File: config.mk
export PLATFORM = ihp-sg13g2
export DESIGN_NAME = frame_sync_flat
export DESIGN_NICKNAME = d
export VERILOG_FILES = /design/src/rtl/frame_sync_if.sv /design/src/rtl/frame_sync.sv /design/src/flat_wrapper.sv
export SDC_FILE = /design/constraint.sdc
export NUM_CORES = 1
export LEC_CHECK = 0
export ABC_CLOCK_PERIOD_IN_PS = 8400
export BUFFER_PORTS_ARGS = -buffer_cell sg13g2_buf_2
export CAP_MARGIN = 30
export CORE_MARGIN = 22
export CORE_UTILIZATION = 50
export CTS_BUF_LIST = sg13g2_buf_16
export DETAILED_ROUTE_END_ITERATION = 10
export GPL_TIMING_DRIVEN = 0
export PLACE_DENSITY = 0.82
export REMOVE_ABC_BUFFERS = 1
export SKIP_CTS_REPAIR_TIMING = 1
export SLEW_MARGIN = 5
export SYNTH_ARGS = -nofsm -noshare
export SYNTH_HDL_FRONTEND = slang
export SYNTH_SLANG_ARGS = --single-unit
File: constraint.sdc
create_clock -name ck933 -period 8.4 [get_ports ck933]
set_input_delay 0.84 -clock ck933 [delete_from_list [all_inputs] [get_ports ck933]]
set_output_delay 0.84 -clock ck933 [all_outputs]
set_load 0.02 [all_outputs]
File: src/rtl/frame_sync_if.sv
// frame_sync_if: serial bit stream in, retimed stream and sync status out.
// inv_flag exists only when FSYNC_INV_DETECT_EN is defined.
interface frame_sync_if;
    logic       bit_en;
    logic       bit_in;
    logic       restart;
    logic       bit_out;
    logic       bit_en_out;
    logic       sync_strobe;
    logic       frame_lock;
    logic [1:0] fs_state;
    logic [5:0] err_cnt;
`ifdef FSYNC_INV_DETECT_EN
    logic       inv_flag;

    modport master (
        output bit_en, bit_in, restart,
        input  bit_out, bit_en_out, sync_strobe,
        input  frame_lock, fs_state, err_cnt, inv_flag
    );

    modport slave (
        input  bit_en, bit_in, restart,
        output bit_out, bit_en_out, sync_strobe,
        output frame_lock, fs_state, err_cnt, inv_flag
    );
`else
    modport master (
        output bit_en, bit_in, restart,
        input  bit_out, bit_en_out, sync_strobe,
        input  frame_lock, fs_state, err_cnt
    );

    modport slave (
        input  bit_en, bit_in, restart,
        output bit_out, bit_en_out, sync_strobe,
        output frame_lock, fs_state, err_cnt
    );
`endif
endinterface

File: src/rtl/frame_sync.sv
// frame_sync: PCM frame synchronizer, masked 32-bit correlator with SEARCH/VERIFY/LOCK/FLYWHEEL.
// Define FSYNC_INV_DETECT_EN to add inverted-polarity sync detection and inv_flag.
module frame_sync #(
    parameter int FLEN_W = 16,
    parameter int CNT_W  = 4
) (
    input  logic              ck933,
    input  logic              rs,
    frame_sync_if.slave       bus,
    input  logic [31:0]       sync_pat,
    input  logic [31:0]       sync_mask,
    input  logic [FLEN_W-1:0] frame_len,
    input  logic [5:0]        search_tol,
    input  logic [5:0]        lock_tol,
    input  logic [CNT_W-1:0]  verify_cnt,
    input  logic [CNT_W-1:0]  flywheel_cnt
);

    typedef enum logic [1:0] {
        S_SEARCH = 2'd0,
        S_VERIFY = 2'd1,
        S_LOCK   = 2'd2,
        S_FLY    = 2'd3
    } state_t;

    localparam logic [FLEN_W-1:0] FMIN = FLEN_W'(33);

    state_t            state_q, state_d;
    logic [31:0]       sh_q, sh_d;
    logic [FLEN_W-1:0] bit_pos_q, bit_pos_d;
    logic [FLEN_W-1:0] flen_q;
    logic [CNT_W-1:0]  hits_q, hits_d;
    logic [CNT_W-1:0]  miss_q, miss_d;
    logic [5:0]        err_q, err_d;
    logic              bit_out_q, bit_out_d;
    logic              en_out_q, en_out_d;
    logic              strobe_q, strobe_d;
    logic              inv_q, inv_d;

    logic [FLEN_W-1:0] feff;
    logic [31:0]       sh_nx;
    logic [31:0]       corr;
    logic [5:0]        errs;
    logic              chk;
    logic              hit;
    logic              s_hit;
    logic              frc;
    logic [CNT_W:0]    hits_inc;
`ifdef FSYNC_INV_DETECT_EN
    logic [5:0]        errs_inv;
    logic              s_inv_hit;
`endif

    function automatic logic [5:0] popcnt(input logic [31:0] v);
        logic [5:0] n;
        n = '0;
        for (int i = 0; i < 32; i++) begin
            n = n + {5'd0, v[i]};
        end
        return n;
    endfunction

    // Correlator: decisions use the shift register including the current bit.
    always_comb begin
        feff     = (frame_len < FMIN) ? FMIN : frame_len;
        sh_nx    = {sh_q[30:0], bus.bit_in};
        corr     = inv_q ? ~sh_nx : sh_nx;
        errs     = popcnt((corr ^ sync_pat) & sync_mask);
        chk      = (bit_pos_q == (feff - FLEN_W'(1)));
        hit      = (errs <= lock_tol);
        s_hit    = (errs <= search_tol);
        frc      = bus.restart | (frame_len != flen_q);
        hits_inc = {1'b0, hits_q} + {{CNT_W{1'b0}}, 1'b1};
`ifdef FSYNC_INV_DETECT_EN
        errs_inv  = popcnt((~sh_nx ^ sync_pat) & sync_mask);
        s_inv_hit = (errs_inv <= search_tol);
`endif
    end

    always_ff @(posedge ck933) begin
        if (rs) begin
            state_q   <= S_SEARCH;
            sh_q      <= '0;
            bit_pos_q <= '0;
            flen_q    <= frame_len;
            hits_q    <= '0;
            miss_q    <= '0;
            err_q     <= '0;
            bit_out_q <= 1'b0;
            en_out_q  <= 1'b0;
            strobe_q  <= 1'b0;
            inv_q     <= 1'b0;
        end else begin
            state_q   <= state_d;
            sh_q      <= sh_d;
            bit_pos_q <= bit_pos_d;
            flen_q    <= frame_len;
            hits_q    <= hits_d;
            miss_q    <= miss_d;
            err_q     <= err_d;
            bit_out_q <= bit_out_d;
            en_out_q  <= en_out_d;
            strobe_q  <= strobe_d;
            inv_q     <= inv_d;
        end
    end

    always_comb begin
        state_d   = state_q;
        sh_d      = sh_q;
        bit_pos_d = bit_pos_q;
        hits_d    = hits_q;
        miss_d    = miss_q;
        err_d     = err_q;
        bit_out_d = bit_out_q;
        en_out_d  = bus.bit_en;
        strobe_d  = 1'b0;
        inv_d     = inv_q;

        if (bus.bit_en) begin
            sh_d      = sh_nx;
            bit_pos_d = chk ? '0 : bit_pos_q + FLEN_W'(1);
        end

        // Restart and frame-length changes win over the bit decision.
        if (frc) begin
            state_d   = S_SEARCH;
            bit_pos_d = '0;
            hits_d    = '0;
            miss_d    = '0;
            inv_d     = 1'b0;
        end else if (bus.bit_en) begin
            unique case (state_q)
                S_SEARCH: begin
                    err_d = errs;
                    if (s_hit) begin
                        state_d   = S_VERIFY;
                        hits_d    = CNT_W'(1);
                        bit_pos_d = '0;
                        strobe_d  = 1'b1;
                    end
`ifdef FSYNC_INV_DETECT_EN
                    else if (s_inv_hit) begin
                        state_d   = S_VERIFY;
                        hits_d    = CNT_W'(1);
                        bit_pos_d = '0;
                        strobe_d  = 1'b1;
                        inv_d     = 1'b1;
                        err_d     = errs_inv;
                    end
`endif
                end
                S_VERIFY: begin
                    if (chk) begin
                        err_d = errs;
                        if (hit) begin
                            hits_d   = hits_inc[CNT_W-1:0];
                            strobe_d = 1'b1;
                            if (hits_inc >= {1'b0, verify_cnt}) begin
                                state_d = S_LOCK;
                            end
                        end else begin
                            state_d = S_SEARCH;
                            hits_d  = '0;
                            inv_d   = 1'b0;
                        end
                    end
                end
                S_LOCK: begin
                    if (chk) begin
                        err_d    = errs;
                        strobe_d = 1'b1;
                        if (!hit) begin
                            state_d = S_FLY;
                            miss_d  = CNT_W'(1);
                        end
                    end
                end
                S_FLY: begin
                    if (chk) begin
                        err_d = errs;
                        if (hit) begin
                            state_d  = S_LOCK;
                            miss_d   = '0;
                            strobe_d = 1'b1;
                        end else if (miss_q >= flywheel_cnt) begin
                            state_d = S_SEARCH;
                            miss_d  = '0;
                            hits_d  = '0;
                            inv_d   = 1'b0;
                        end else begin
                            miss_d   = miss_q + CNT_W'(1);
                            strobe_d = 1'b1;
                        end
                    end
                end
            endcase
        end

        if (bus.bit_en) begin
            bit_out_d = bus.bit_in ^ inv_d;
        end
    end

    always_comb begin
        bus.bit_out     = bit_out_q;
        bus.bit_en_out  = en_out_q;
        bus.sync_strobe = strobe_q;
        bus.frame_lock  = (state_q == S_LOCK) || (state_q == S_FLY);
        bus.fs_state    = state_q;
        bus.err_cnt     = err_q;
`ifdef FSYNC_INV_DETECT_EN
        bus.inv_flag    = inv_q;
`endif
    end

endmodule

File: src/flat_wrapper.sv
// flat-port wrapper written by rule: the top's interface ports become plain ports
module frame_sync_flat 
#(
    parameter int FLEN_W = 16,
    parameter int CNT_W  = 4
)
  (ck933, rs, sync_pat, sync_mask, frame_len, search_tol, lock_tol, verify_cnt, flywheel_cnt, bus_bit_en, bus_bit_in, bus_restart, bus_bit_out, bus_bit_en_out, bus_sync_strobe, bus_frame_lock, bus_fs_state, bus_err_cnt);
  frame_sync_if bus_i ();
  input  logic ck933;
  input  logic rs;
  input  logic [31:0] sync_pat;
  input  logic [31:0] sync_mask;
  input  logic [FLEN_W-1:0] frame_len;
  input  logic [5:0] search_tol;
  input  logic [5:0] lock_tol;
  input  logic [CNT_W-1:0] verify_cnt;
  input  logic [CNT_W-1:0] flywheel_cnt;
  input wire logic [$bits(bus_i.bit_en)-1:0] bus_bit_en;
  input wire logic [$bits(bus_i.bit_in)-1:0] bus_bit_in;
  input wire logic [$bits(bus_i.restart)-1:0] bus_restart;
  output wire logic [$bits(bus_i.bit_out)-1:0] bus_bit_out;
  output wire logic [$bits(bus_i.bit_en_out)-1:0] bus_bit_en_out;
  output wire logic [$bits(bus_i.sync_strobe)-1:0] bus_sync_strobe;
  output wire logic [$bits(bus_i.frame_lock)-1:0] bus_frame_lock;
  output wire logic [$bits(bus_i.fs_state)-1:0] bus_fs_state;
  output wire logic [$bits(bus_i.err_cnt)-1:0] bus_err_cnt;
  assign bus_i.bit_en = bus_bit_en;
  assign bus_i.bit_in = bus_bit_in;
  assign bus_i.restart = bus_restart;
  assign bus_bit_out = bus_i.bit_out;
  assign bus_bit_en_out = bus_i.bit_en_out;
  assign bus_sync_strobe = bus_i.sync_strobe;
  assign bus_frame_lock = bus_i.frame_lock;
  assign bus_fs_state = bus_i.fs_state;
  assign bus_err_cnt = bus_i.err_cnt;
  frame_sync #(.FLEN_W(FLEN_W), .CNT_W(CNT_W)) u_core (.ck933(ck933), .rs(rs), .bus(bus_i), .sync_pat(sync_pat), .sync_mask(sync_mask), .frame_len(frame_len), .search_tol(search_tol), .lock_tol(lock_tol), .verify_cnt(verify_cnt), .flywheel_cnt(flywheel_cnt));
endmodule
==> results of run 1 <==
-- per-layer routing --
layer   up-vias  GRT usage
Metal1     3754          -
Metal3      228      0.124
Metal5        -          0
Metal4        4    0.00386
Metal2     3089      0.232
-- synthesized netlist by cell type (all sizes together) --
master	number
a21o	23
mux2	24
nor2b	34
and3	10
or3	10
nand3b	9
inv	35
a22oi	29
tiehi	1
nand3	22
nor2	66
nor4	19
or4	3
buf	71
xnor2	93
xor2	33
a221oi	12
and2	35
or2	15
nand2b	23
nand4	14
o21ai	70
a21oi	83
and4	4
dfrbpq	83
nor3	38
nand2	133
-- report_power, final --
| part | total (mW) | switching [mW] | internal, mW |
|---|---|---|---|
| registers | 0.539 | 0.00137 | 0.538 |
| logic | 0.642 | 0.375 | 0.267 |
| clock network | 0.435 | 0.138 | 0.296 |
| total | 1.62 | 0.514 | 1.10 |
-- worst register-to-register path: stages, from the launching register on --
cell	delay (ns)
dfrbpq_1	0.17
buf_1	0.18
buf_1	0.20
buf_1	0.23
buf_1	0.28
xnor2_1	0.16
mux2_1	0.24
xor2_1	0.13
xnor2_1	0.15
a22oi_1	0.21
nor2_2	0.17
xnor2_1	0.17
xnor2_1	0.14
xnor2_1	0.26
xor2_1	0.19
xnor2_1	0.35
mux2_1	0.32
nor2_2	0.11
xor2_1	0.26
nand4_1	0.16
and4_1	0.12
a221oi_1	0.27
o21ai_1	0.20
buf_1	0.21
nor2_2	0.08
buf_1	0.20
nand4_1	0.15
a21oi_1	0.10
-- area by class of cell --
class | instances | area, sq um | area share
multi-input cells | 802 | 8300 | 0.539
flip-flops and latches | 83 | 4070 | 0.264
repair buffers | 162 | 1390 | 0.0901
clock buffers | 17 | 771 | 0.0501
tie cells | 83 | 602 | 0.0391
inverters | 35 | 191 | 0.0124
clock inverters | 13 | 70.8 | 0.00460
-- final timing paths --
check / startpoint / to / slack, ns / depth (start not counted)
max reg2reg: u_core.inv_q$_SDFF_PP0_ / u_core.bit_pos_q[15]$_SDFF_PP0_ / 2.87 / 27
max: u_core.inv_q$_SDFF_PP0_ / u_core.bit_pos_q[15]$_SDFF_PP0_ / 2.87 / 27
min: u_core.bus.err_cnt[0]$_SDFFE_PP0P_ / u_core.bus.err_cnt[0]$_SDFFE_PP0P_ / 0.30 / 2
min reg2reg: u_core.bus.err_cnt[0]$_SDFFE_PP0P_ / u_core.bus.err_cnt[0]$_SDFFE_PP0P_ / 0.30 / 2
-- per-stage QoR --
step           cells  power, mW  instance area [sq um]  utilization  worst slack (ns)
2_1_floorplan   1003       1.04                  13200            -              3.73
3_3_place_gp    1119       1.14                  14200        0.537              2.65
4_1_cts         1195       1.61                  15400        0.582              2.95
5_1_grt         1195       1.70                  15400        0.582              2.43
3_5_place_dp    1165       1.17                  14500        0.550              2.96
6_report        1195       1.62                  15400        0.582              2.87
-- state kept, by name, indices dropped and copies added, names as in the netlist --
signal / count
u_core.miss_q: 4
u_core.flen_q: 16
u_core.hits_q: 4
u_core.bus.sync_strobe: 1
u_core.inv_q: 1
u_core.bus.err_cnt: 6
u_core.sh_q: 31
u_core.bus.bit_en_out: 1
u_core.bit_pos_q: 16
u_core.bus.fs_state: 2
u_core.bus.bit_out: 1
-- kinds of logic after synthesis --
group,Yosys count
AND/OR/NAND/NOR,435
XOR/XNOR,126
buffers and inverters,106
multiplexers,24
AO/OA/AOI/OAI,217
other,1
flip-flops,83
==> metrics.md, run 1 <==
| Metric | Value |
|---|---|
| P per Cell Area | `105 nW/um^2` |
| Synth top area cells | `dfrbpq_1 31%, xnor2_1 10%, nand2_1 7.2%, a21oi_1 5.4%, o21ai_1 4.8%` |
| Fin. Hold Viols | `0` |
| Worst-path clk slew | `0.03 ns` |
| PortBufs | `116` |
| Setup CP Type | `reg2reg` |
| Metal3 Routed Length | `11.1 mm` |
| H-tree Lvls | `4` |
| CTS root buf | `buf_16` |
| N_diodes | `0` |
| Via count | `7075` |
| FP Rows | `43` |
| Syn Inst Count | `992` |
| 1st-iter DRT viols | `399` |
| Critical path's top delay family | `XOR/XNOR gates` |
| Slew HR | `0.840` |
| Largest fanout on the critical path | `8` |
| Hold slack | `0.296 ns` |
| Worst endpoint required time | `8.49 ns` |
| Die ar. | `43000 sq um` |
| Initial Utilization | `0.504` |
| Avg Vias per Cell | `5.92` |
| Layout Skew | `0.0151 ns` |
| DRC Markers | `0` |
| Drt pass-1 iters | `5` |
| Highest cell delay on the worst timing path | `0.35 ns` |
| Top-area cell type share of the netlist area | `0.305` |
| Leak pwr | `761 nW` |
| Area growth syn-to-layout | `15.5%` |
| Most frequent cells in the layout | `133 x nand2_1, 116 x buf_2, 93 x xnor2_1, 83 x dfrbpq_1, 83 x tiehi` |
| Vias in the first global route | `6737` |
| CP max stage cell | `xnor2_1` |
| Fraction of layout cells with a size suffix above 1 | `0.126` |
| First-pass GRT wire length | `43.4 mm` |
| Largest net degree at the start of global routing | `17` |
| Arrival time of data at the critical path endpoint | `5.62 ns` |
| CTS Buf Count | `17` |
| Max layer used | `Metal5` |
| Post-layout min period | `5.53 ns` |
| Simple-Gate Fraction of Synth Area | `0.288` |
| I/O Pins | `117` |
| Setup violations, final | `0` |
| Post-synthesis xor/xnor area fraction | `0.137` |
| # clock sinks | `83` |
| Routed wire length | `28.0 mm` |
| Commonest non-fill, non-tap cell in the layout | `nand2_1` |
| Die W | `207 microns` |
| Layout net count | `1289` |
| CTS max path bufs | `2` |
| N_taps | `0` |
| Fillcell total | `1492` |
| Hold WC Path Type | `reg2reg` |
| Die Y | `207 microns` |
| Multiplexer area fraction after synthesis | `0.0332` |
| GPL Wtd Cong | `0.521` |
| Post-DR wirelength/cell | `23.5 microns` |
| HPWL Detailed | `23.1 mm` |
| Fin crit share | `0.659` |
| Maximum VDD drop | `4.93 mV` |
| Fin Setup TNS | `0 ns` |
| RSZ-0062 raised after global routing | `false` |
| Measured slew at the worst slew-check pin | `0.400 ns` |
| Crit end category | `flop` |
| CTS tree | `done` |
| Yosys reg bits | `83` |
| Violated checks | `max-fanout violations` |
| Worst path buffer plus inverter count | `6` |
| Core ar. | `26400 sq um` |
| Largest family of logic cells by synthesized area | `simple AND/OR/NAND/NOR gates` |
| Yosys warns | `1` |
| Max Cap Viol | `0` |
| Max-fanout violation count | `1` |
| Yosys cell types | `37` |
| Fmax | `181 MHz` |
| Synthesized area per cell | `13.4 sq um` |
| Seq/Total Area, Yosys | `0.305` |
| WL Metal4 | `1.51 mm` |
| Slew Viols, Final | `0` |
| Grt total ovfl | `0` |
| Compound-Gate Fraction of Synth Area | `0.165` |
| Syn Std Cell Area | `13300 sq um` |
| Post-synth top area cell | `dfrbpq_1` |
| Tot GR Track Use | `0.0866` |
| Clock Latency Late Sink | `0.22 ns` |
| Antenna Nets Post-Route | `0` |
| Critical path launch point type | `flop` |
| Initial antenna violation count | `0` |
| Status | `complete, but fails checks` |
| Metal2 wire length | `15.3 mm` |
Note: power is estimated with default switching activity, not from simulation.
==> run 2, diff against run 1 <==
--- a/config.mk
+++ b/config.mk
@@ -5,7 +5,8 @@
 export SDC_FILE = /design/constraint.sdc
 export NUM_CORES = 1
 export LEC_CHECK = 0
-export ABC_CLOCK_PERIOD_IN_PS = 8400
+export ABC_AREA = 1
+export ABC_CLOCK_PERIOD_IN_PS = 4650
 export BUFFER_PORTS_ARGS = -buffer_cell sg13g2_buf_2
 export CAP_MARGIN = 30
 export CORE_MARGIN = 22
@@ -13,7 +14,7 @@
 export CTS_BUF_LIST = sg13g2_buf_16
 export DETAILED_ROUTE_END_ITERATION = 10
 export GPL_TIMING_DRIVEN = 0
-export PLACE_DENSITY = 0.82
+export PLACE_DENSITY = 0.86
 export REMOVE_ABC_BUFFERS = 1
 export SKIP_CTS_REPAIR_TIMING = 1
 export SLEW_MARGIN = 5
==> constraint.sdc (replaced) <==
create_clock -name ck933 -period 4.65 [get_ports ck933]
set_input_delay 0.465 -clock ck933 [delete_from_list [all_inputs] [get_ports ck933]]
set_output_delay 0.465 -clock ck933 [all_outputs]
set_load 0.02 [all_outputs]
==> run 2 against run 1 <==
  * The flow still finishes with violations (max-fanout violations)
  * Area after synthesis down 10%
  * Global-route usage down 0.27 points
  * Power rose by 64%
  * Die area decreased by 8.3%
  * Critical path type unchanged
  * Largest power group is now sequential cells
  * Highest routed layer is now Metal4
==> metrics.md, run 2 <==
| Metric | Value |
|---|---|
| Slew HR | `0.877 (+0.0369)` |
| FP Rows | `40 (-7.0%)` |
| Metal4 global-route usage | `0.00227 (-0.00160)` |
| Largest fanout on the critical path | `8 (unchanged)` |
| Leak pwr | `626 nW (-18%)` |
| Syn Inst Count | `960 (-3.2%)` |
| Fmax | `244 MHz (+35%)` |
| Top flop regs | `u_core.sh_q (31), u_core.bit_pos_q (16), u_core.flen_q (16)` |
| Worst endpoint required time | `4.73 ns (-3.76 ns)` |
| RSZ-0062 raised after global routing | `false` |
| Layout Skew | `0.00664 ns (-0.00843 ns)` |
| Yosys warns | `1 (unchanged)` |
| H-tree Lvls | `4 (unchanged)` |
| Post-layout min period | `4.11 ns (-1.43 ns)` |
| Dpl cell area | `13500 sq um (-7.0%)` |
| Fraction of layout cells with a size suffix above 1 | `0.147 (+0.0207)` |
| Slew Viols, Final | `0 (unchanged)` |
| Core ar. | `23300 sq um (-12%)` |
| Die ar. | `39400 sq um (-8.3%)` |
| Post-synth top area cell | `dfrbpq_1` |
| Routed wire length | `24.5 mm (-13%)` |
| Highest cell delay on the worst timing path | `0.25 ns (-0.10 ns)` |
| Synth top area cells | `dfrbpq_1 34%, xnor2_1 10%, nand2_1 9.8%, a21oi_1 6.4%, nand3_1 6.2%` |
| CTS tree | `done` |
| Avg Vias per Cell | `5.35 (-9.6%)` |
| Initial antenna violation count | `0 (unchanged)` |
| Grt total ovfl | `0 (unchanged)` |
| Fin Setup TNS | `0 ns (unchanged)` |
| Max Cap Viol | `0 (unchanged)` |
| Measured slew at the worst slew-check pin | `0.307 ns (-0.0925 ns)` |
| Die W | `199 microns (-4.2%)` |
| FF-to-FF Start | `u_core.inv_q$_SDFF_PP0_` |
| Max reg flops | `31 (unchanged)` |
| PnR worst setup slack | `0.544 ns (-2.32 ns)` |
| 1st-iter DRT viols | `374 (-6.3%)` |
| Maximum VDD drop | `8.87 mV (+80%)` |
| Post-DR wirelength/cell | `20.5 microns (-13%)` |
| Via count | `6408 (-9.4%)` |
| Fin. Hold Viols | `0 (unchanged)` |
| Max-fanout violation count | `1 (unchanged)` |
| HPWL Detailed | `20.4 mm (-12%)` |
| Ys flop type | `dfrbpq_1` |
| Largest net degree at the start of global routing | `17 (unchanged)` |
| N_diodes | `0 (unchanged)` |
| CTS Buf Count | `17 (unchanged)` |
| CP dominant cell by count | `nand2_2` |
| DRC Markers | `0 (unchanged)` |
| I/O Pins | `117 (unchanged)` |
| Clock Latency Late Sink | `0.22 ns (about the same)` |
| Layout net count | `1291 (+0.16%)` |
| RR Endpoint | `u_core.bit_pos_q[13]$_SDFF_PP0_` |
| N_taps | `0 (unchanged)` |
| Area growth syn-to-layout | `20.5%` |
| Worst-path clk slew | `0.02 ns (about the same)` |
| P per Cell Area | `185 nW/um^2 (+76%)` |
| Yosys reg bits | `83 (unchanged)` |
| Synthesized area per cell | `12.4 sq um (-7.4%)` |
| Fin crit share | `0.883 (+0.224)` |
| Top cells by count, synth | `161 x nand2_1, 125 x inv_1, 87 x nor2_1` |
| First-pass GRT wire length | `38.4 mm (-12%)` |
| Commonest non-fill, non-tap cell in the layout | `nand2_1` |
| Seq/Total Area, Yosys | `0.341 (+0.0354)` |
| Setup violations, final | `0 (unchanged)` |
| Yosys cell types | `32 (-14%)` |
| CP max stage cell | `dfrbpq_1` |
| Most frequent cells in the layout | `161 x nand2_1, 138 x inv_1, 122 x buf_2, 87 x nor2_1, 86 x xnor2_1` |
| Reg2reg setup slack | `0.54 ns (-2.32 ns)` |
| Drt pass-1 iters | `4 (-1)` |
| Setup CP Type | `reg2reg` |
| Hold WC Path Type | `reg2reg` |
| # clock sinks | `83 (unchanged)` |
| Post-Layout Cell Count | `1197 (+0.17%)` |
| PortBufs | `116 (unchanged)` |
| Die Y | `199 microns (-4.2%)` |
| Most Crowded Layer GR | `Metal2` |
| Arrival time of data at the critical path endpoint | `4.19 ns (-1.43 ns)` |
| Most numerous cell in the Yosys netlist | `nand2_1` |
| Start point of the critical path | `u_core.inv_q$_SDFF_PP0_` |
| GPL Wtd Cong | `0.533 (+2.3%)` |
| Critical Path End | `u_core.bit_pos_q[13]$_SDFF_PP0_` |
| Top-area cell type share of the netlist area | `0.341 (+0.0354)` |
| Vias in the first global route | `6291 (-6.6%)` |
| Global Route Metal3 Usage | `0.116 (-0.00784)` |
| Tot GR Track Use | `0.0839 (-0.00272)` |
| Critical path launch point type | `flop` |
| Setup WS pre-CTS | `0.337 ns (-2.62 ns)` |
| CTS max path bufs | `2 (unchanged)` |
| Antenna Nets Post-Route | `0 (unchanged)` |
| Cells on worst reg2reg path | `35 (+30%)` |
| Post-layout instance area | `14400 sq um (-6.5%)` |
| Violated checks | `max-fanout violations` |
| Dpl cells | `1166 (+0.086%)` |
| Initial Utilization | `0.512 (+0.00859)` |
| Status | `complete, but fails checks` |
| Crit end category | `flop` |
| Largest Register | `u_core.sh_q` |
| CTS root buf | `buf_16` |
| Syn Std Cell Area | `11900 sq um (-10%)` |
| Metal2 Use GR | `0.231 (-0.000715)` |
[run 2: layout make-up]
type | instances | area [sq um]
Fill cell | 1291 | 8910
Multi-Input combinational cell | 721 | 6840
Sequential cell | 83 | 4070
Timing Repair Buffer | 151 | 1320
Clock buffer | 17 | 771
Inverter | 129 | 717
Tie cell | 83 | 602
Clock inverter | 13 | 70.8
[run 2: worst min path at each step]
stage	start	to	slack (ns)	cells past startpoint
final	u_core.bit_pos_q[10]$_SDFF_PP0_	u_core.bit_pos_q[10]$_SDFF_PP0_	0.31	2
after floorplan	u_core.miss_q[3]$_SDFFE_PP0P_	u_core.miss_q[3]$_SDFFE_PP0P_	0.26	2
after global placement	u_core.miss_q[3]$_SDFFE_PP0P_	u_core.miss_q[3]$_SDFFE_PP0P_	0.29	2
after CTS	u_core.bit_pos_q[10]$_SDFF_PP0_	u_core.bit_pos_q[10]$_SDFF_PP0_	0.31	2
after detailed placement	u_core.miss_q[3]$_SDFFE_PP0P_	u_core.miss_q[3]$_SDFFE_PP0P_	0.29	2
after global routing	frame_len[2]	u_core.flen_q[2]$_DFF_P_	0.34	1
[run 2: worst max-delay path: cells and delay by family, from the launching register on]
| family | cells | cell delay (ns) |
|---|---|---|
| buffers and inverters | 5 | 0.62 |
| DFF | 1 | 0.25 |
| AOI/OAI and AO/OA | 5 | 0.55 |
| xor gates and xnor gates | 7 | 1.07 |
| and+or+nand+nor | 18 | 1.47 |
[run 2: cell families after synthesis]
kind of cell    synth area share
simple gates               0.312
compound gates             0.136
xor+xnor                   0.125
buf+inv                   0.0856
other cells             0.000608
flops                      0.341
[run 2: report_power, final]
| group | switching [mW] | internal [mW] |
|---|---|---|
| logic | 0.547 | 0.330 |
| registers | 0.00897 | 0.989 |
| clock network | 0.245 | 0.535 |
[run 2: per-stage QoR]
step | util | total power, mW | hold slack, ns
2_1_floorplan | - | 1.69 | 0.262
3_3_place_gp | 0.570 | 1.84 | 0.290
3_5_place_dp | 0.581 | 1.87 | 0.288
4_1_cts | 0.617 | 2.66 | 0.311
5_1_grt | 0.618 | 2.81 | 0.335
6_report | 0.618 | 2.66 | 0.307
[run 2: routing by layer]
layer / part of all wire / routed length [microns]
Metal5: 0 / 0
Metal4: 0.046 / 1130
Metal3: 0.38 / 9330
Metal2: 0.57 / 14100
==> run 3, diff against run 2 <==
--- a/config.mk
+++ b/config.mk
@@ -10,11 +10,11 @@
 export BUFFER_PORTS_ARGS = -buffer_cell sg13g2_buf_2
 export CAP_MARGIN = 30
 export CORE_MARGIN = 22
-export CORE_UTILIZATION = 50
+export CORE_UTILIZATION = 53
 export CTS_BUF_LIST = sg13g2_buf_16
 export DETAILED_ROUTE_END_ITERATION = 10
 export GPL_TIMING_DRIVEN = 0
-export PLACE_DENSITY = 0.86
+export PLACE_DENSITY = 0.9
 export REMOVE_ABC_BUFFERS = 1
 export SKIP_CTS_REPAIR_TIMING = 1
 export SLEW_MARGIN = 5
==> run 3 against run 2 <==
  * The flow still finishes with violations (max-fanout violations)
  * Critical endpoint is now u_core.bus.fs_state[1]$_SDFFE_PP0P_
  * First-iteration DRC count increased by 15%
  * Setup slack got worse by 0.086 ns
  * Routed wire length decreased by 0.66%
  * Clock power decreased by 0.9%
  * Largest cell class unchanged
  * Maximum frequency decreased by 2.0%
  * Combinational power increased by 1%
  * Clock skew decreased by 0.0027 ns
  * Global-route usage increased by 0.40 points
  * Critical path type unchanged
  * Die area decreased by 4.4%
==> metrics.md, run 3 (same netlist as run 2, synthesis figures left out) <==
| Metric | Value |
|---|---|
| Status | `complete, but fails checks` |
| Violated checks | `max-fanout violations` |
| Core ar. | `22100 sq um (-5.2%)` |
| Post-DR wirelength/cell | `20.4 microns (-0.57%)` |
| Multi-input gate area | `6840 sq um (unchanged)` |
| Total power | `2.66 mW (about the same)` |
| Layout Skew | `0.00394 ns (-0.00270 ns)` |
| Routed wire length | `24.4 mm (-0.66%)` |
| Fmax | `239 MHz (-2.0%)` |
| Worst-path clk slew | `0.02 ns (about the same)` |
| Critical path's top delay family | `simple AND/OR/NAND/NOR gates` |
| Die Y | `194 microns (-2.2%)` |
| Hold WC Path Type | `reg2reg` |
| Slew HR | `0.887 (+0.00957)` |
| Dpl cell area | `13500 sq um (about the same)` |
| Layout net count | `1290 (-0.077%)` |
| Fillcell total | `1198 (-7.2%)` |
| Most Crowded Layer GR | `Metal2` |
| Largest Register | `u_core.sh_q` |
| Largest net degree at the start of global routing | `17 (unchanged)` |
| Fraction of layout cells with a size suffix above 1 | `0.146 (-0.000713)` |
| Die W | `194 microns (-2.2%)` |
| H-tree Lvls | `4 (unchanged)` |
| Commonest non-fill, non-tap cell in the layout | `nand2_1` |
| Leak pwr | `550 nW (-12%)` |
| Slew Viols, Final | `0 (unchanged)` |
| Post-layout instance area | `14400 sq um (about the same)` |
| Via count | `6446 (+0.59%)` |
| Grt total ovfl | `0 (unchanged)` |
| Most frequent cells in the layout | `161 x nand2_1, 138 x inv_1, 120 x buf_2, 87 x nor2_1, 86 x xnor2_1` |
| Post-layout min period | `4.19 ns (+0.0857 ns)` |
| Maximum VDD drop | `10.5 mV (+18%)` |
| Critical path launch point type | `flop` |
| CTS Buf Count | `17 (unchanged)` |
| # clock sinks | `83 (unchanged)` |
| Antenna Nets Post-Route | `0 (unchanged)` |
| Area growth syn-to-layout | `20.4% (about the same)` |
| Initial antenna violation count | `0 (unchanged)` |
| Max-fanout violation count | `1 (unchanged)` |
| Post-Layout Cell Count | `1196 (-0.084%)` |
| Global Route Metal3 Usage | `0.119 (+0.00263)` |
| Highest cell delay on the worst timing path | `0.23 ns (-0.02 ns)` |
| Switching power | `0.804 mW (+0.40%)` |
| Metal4 global-route usage | `0.00290 (+0.000630)` |
| PortBufs | `116 (unchanged)` |
| CTS tree | `done` |
| Dpl cells | `1167 (+0.086%)` |
| Worst path buffer plus inverter count | `3 (-2)` |
| DRC Markers | `0 (unchanged)` |
| Fin crit share | `0.901 (+0.0184)` |
| Initial Utilization | `0.541 (+0.0283)` |
| Sequential share of power | `0.376 (about the same)` |
| Register Area | `4070 sq um (about the same)` |
| Clock Latency Late Sink | `0.22 ns (about the same)` |
| Comb pwr share | `0.333 (+0.003)` |
| I/O Pins | `117 (unchanged)` |
| N_diodes | `0 (unchanged)` |
| Fin Setup TNS | `0 ns (unchanged)` |
| Measured slew at the worst slew-check pin | `0.283 ns (-0.0240 ns)` |
| Tot GR Track Use | `0.0879 (+0.00400)` |
| Setup WS pre-CTS | `0.216 ns (-0.120 ns)` |
| RSZ-0062 raised after global routing | `false` |
| First-pass GRT wire length | `37.6 mm (-2.0%)` |
| FP Rows | `39 (-2.5%)` |
| Crit end category | `flop` |
| Largest fanout on the critical path | `8 (unchanged)` |
| Setup violations, final | `0 (unchanged)` |
| PnR worst setup slack | `0.459 ns (-0.0857 ns)` |
| Max Cap Viol | `0 (unchanged)` |
| Die ar. | `37700 sq um (-4.4%)` |
| Arrival time of data at the critical path endpoint | `4.28 ns (+0.09 ns)` |
| Avg Vias per Cell | `5.39 (+0.68%)` |
| Setup CP Type | `reg2reg` |
| Vias in the first global route | `6133 (-2.5%)` |
| Switching Fraction | `0.303 (+0.00101)` |
| GPL Wtd Cong | `0.506 (-5.1%)` |
| Drt pass-1 iters | `4 (unchanged)` |
| Internal | `1.85 mW (about the same)` |
| Worst endpoint required time | `4.74 ns (about the same)` |
| N_taps | `0 (unchanged)` |
| Top flop regs | `u_core.sh_q (31), u_core.bit_pos_q (16), u_core.flen_q (16)` |
| Max reg flops | `31 (unchanged)` |
| Clock power frac | `0.291 (-0.003)` |
| Fin. Hold Viols | `0 (unchanged)` |
| CTS root buf | `buf_16` |
| Metal2 Use GR | `0.245 (+0.0142)` |
| CP max stage cell | `dfrbpq_2` |
| HPWL Detailed | `20.3 mm (-0.15%)` |
| P per Cell Area | `185 nW/um^2 (+0.13%)` |
| CTS max path bufs | `2 (unchanged)` |
| CP dominant cell by count | `nand2_1` |
| 1st-iter DRT viols | `429 (+15%)` |
==> run 3: area by class of cell <==
class | count | area share
clock inverter | 13 | 0.00492
sequential | 83 | 0.283
clock buffer | 17 | 0.0536
tie | 83 | 0.0419
inverter | 129 | 0.0498
timing repair buffer | 150 | 0.0909
multi-input combinational | 721 | 0.476
==> run 3: layer usage <==
metal	share of wire	wire, microns
Metal2	0.58	14100
Metal3	0.37	8990
Metal4	0.050	1230
Metal5	0.0013	32
==> run 3: through the flow <==
| stage | util | hold WS (ns) |
|---|---|---|
| after global routing | 0.651 | 0.311 |
| after global placement | 0.602 | 0.275 |
| final | 0.651 | 0.291 |
| after detailed placement | 0.613 | 0.285 |
| after CTS | 0.651 | 0.292 |
| after floorplan | - | 0.262 |
==> run 3: final timing paths <==
path | slack [ns] | from | endpoint | cells past startpoint
worst min register to register | 0.29 | u_core.miss_q[3]$_SDFFE_PP0P_ | u_core.miss_q[3]$_SDFFE_PP0P_ | 2
worst max register to register | 0.46 | u_core.inv_q$_SDFF_PP0_ | u_core.bus.fs_state[1]$_SDFFE_PP0P_ | 37
worst max-delay path | 0.46 | u_core.inv_q$_SDFF_PP0_ | u_core.bus.fs_state[1]$_SDFFE_PP0P_ | 37
worst min-delay path | 0.29 | u_core.miss_q[3]$_SDFFE_PP0P_ | u_core.miss_q[3]$_SDFFE_PP0P_ | 2
==> run 3: power groups by stage <==
stage | Clock (mW) | Sequential [mW] | Combinational (mW)
3_3_place_gp | 0 | 1.00 | 0.830
3_5_place_dp | 0 | 1.01 | 0.869
5_1_grt | 0.819 | 0.999 | 1.00
6_report | 0.774 | 0.998 | 0.886
4_1_cts | 0.788 | 0.998 | 0.879
2_1_floorplan | 0 | 1.00 | 0.689
==> run 3: tightest hold or removal path, delay by kind of cell (launching register included) <==
kind               cells  cell delay, ns
DFF                    1            0.18
AOI/OAI and AO/OA      1            0.05
and+or+nand+nor        1            0.03
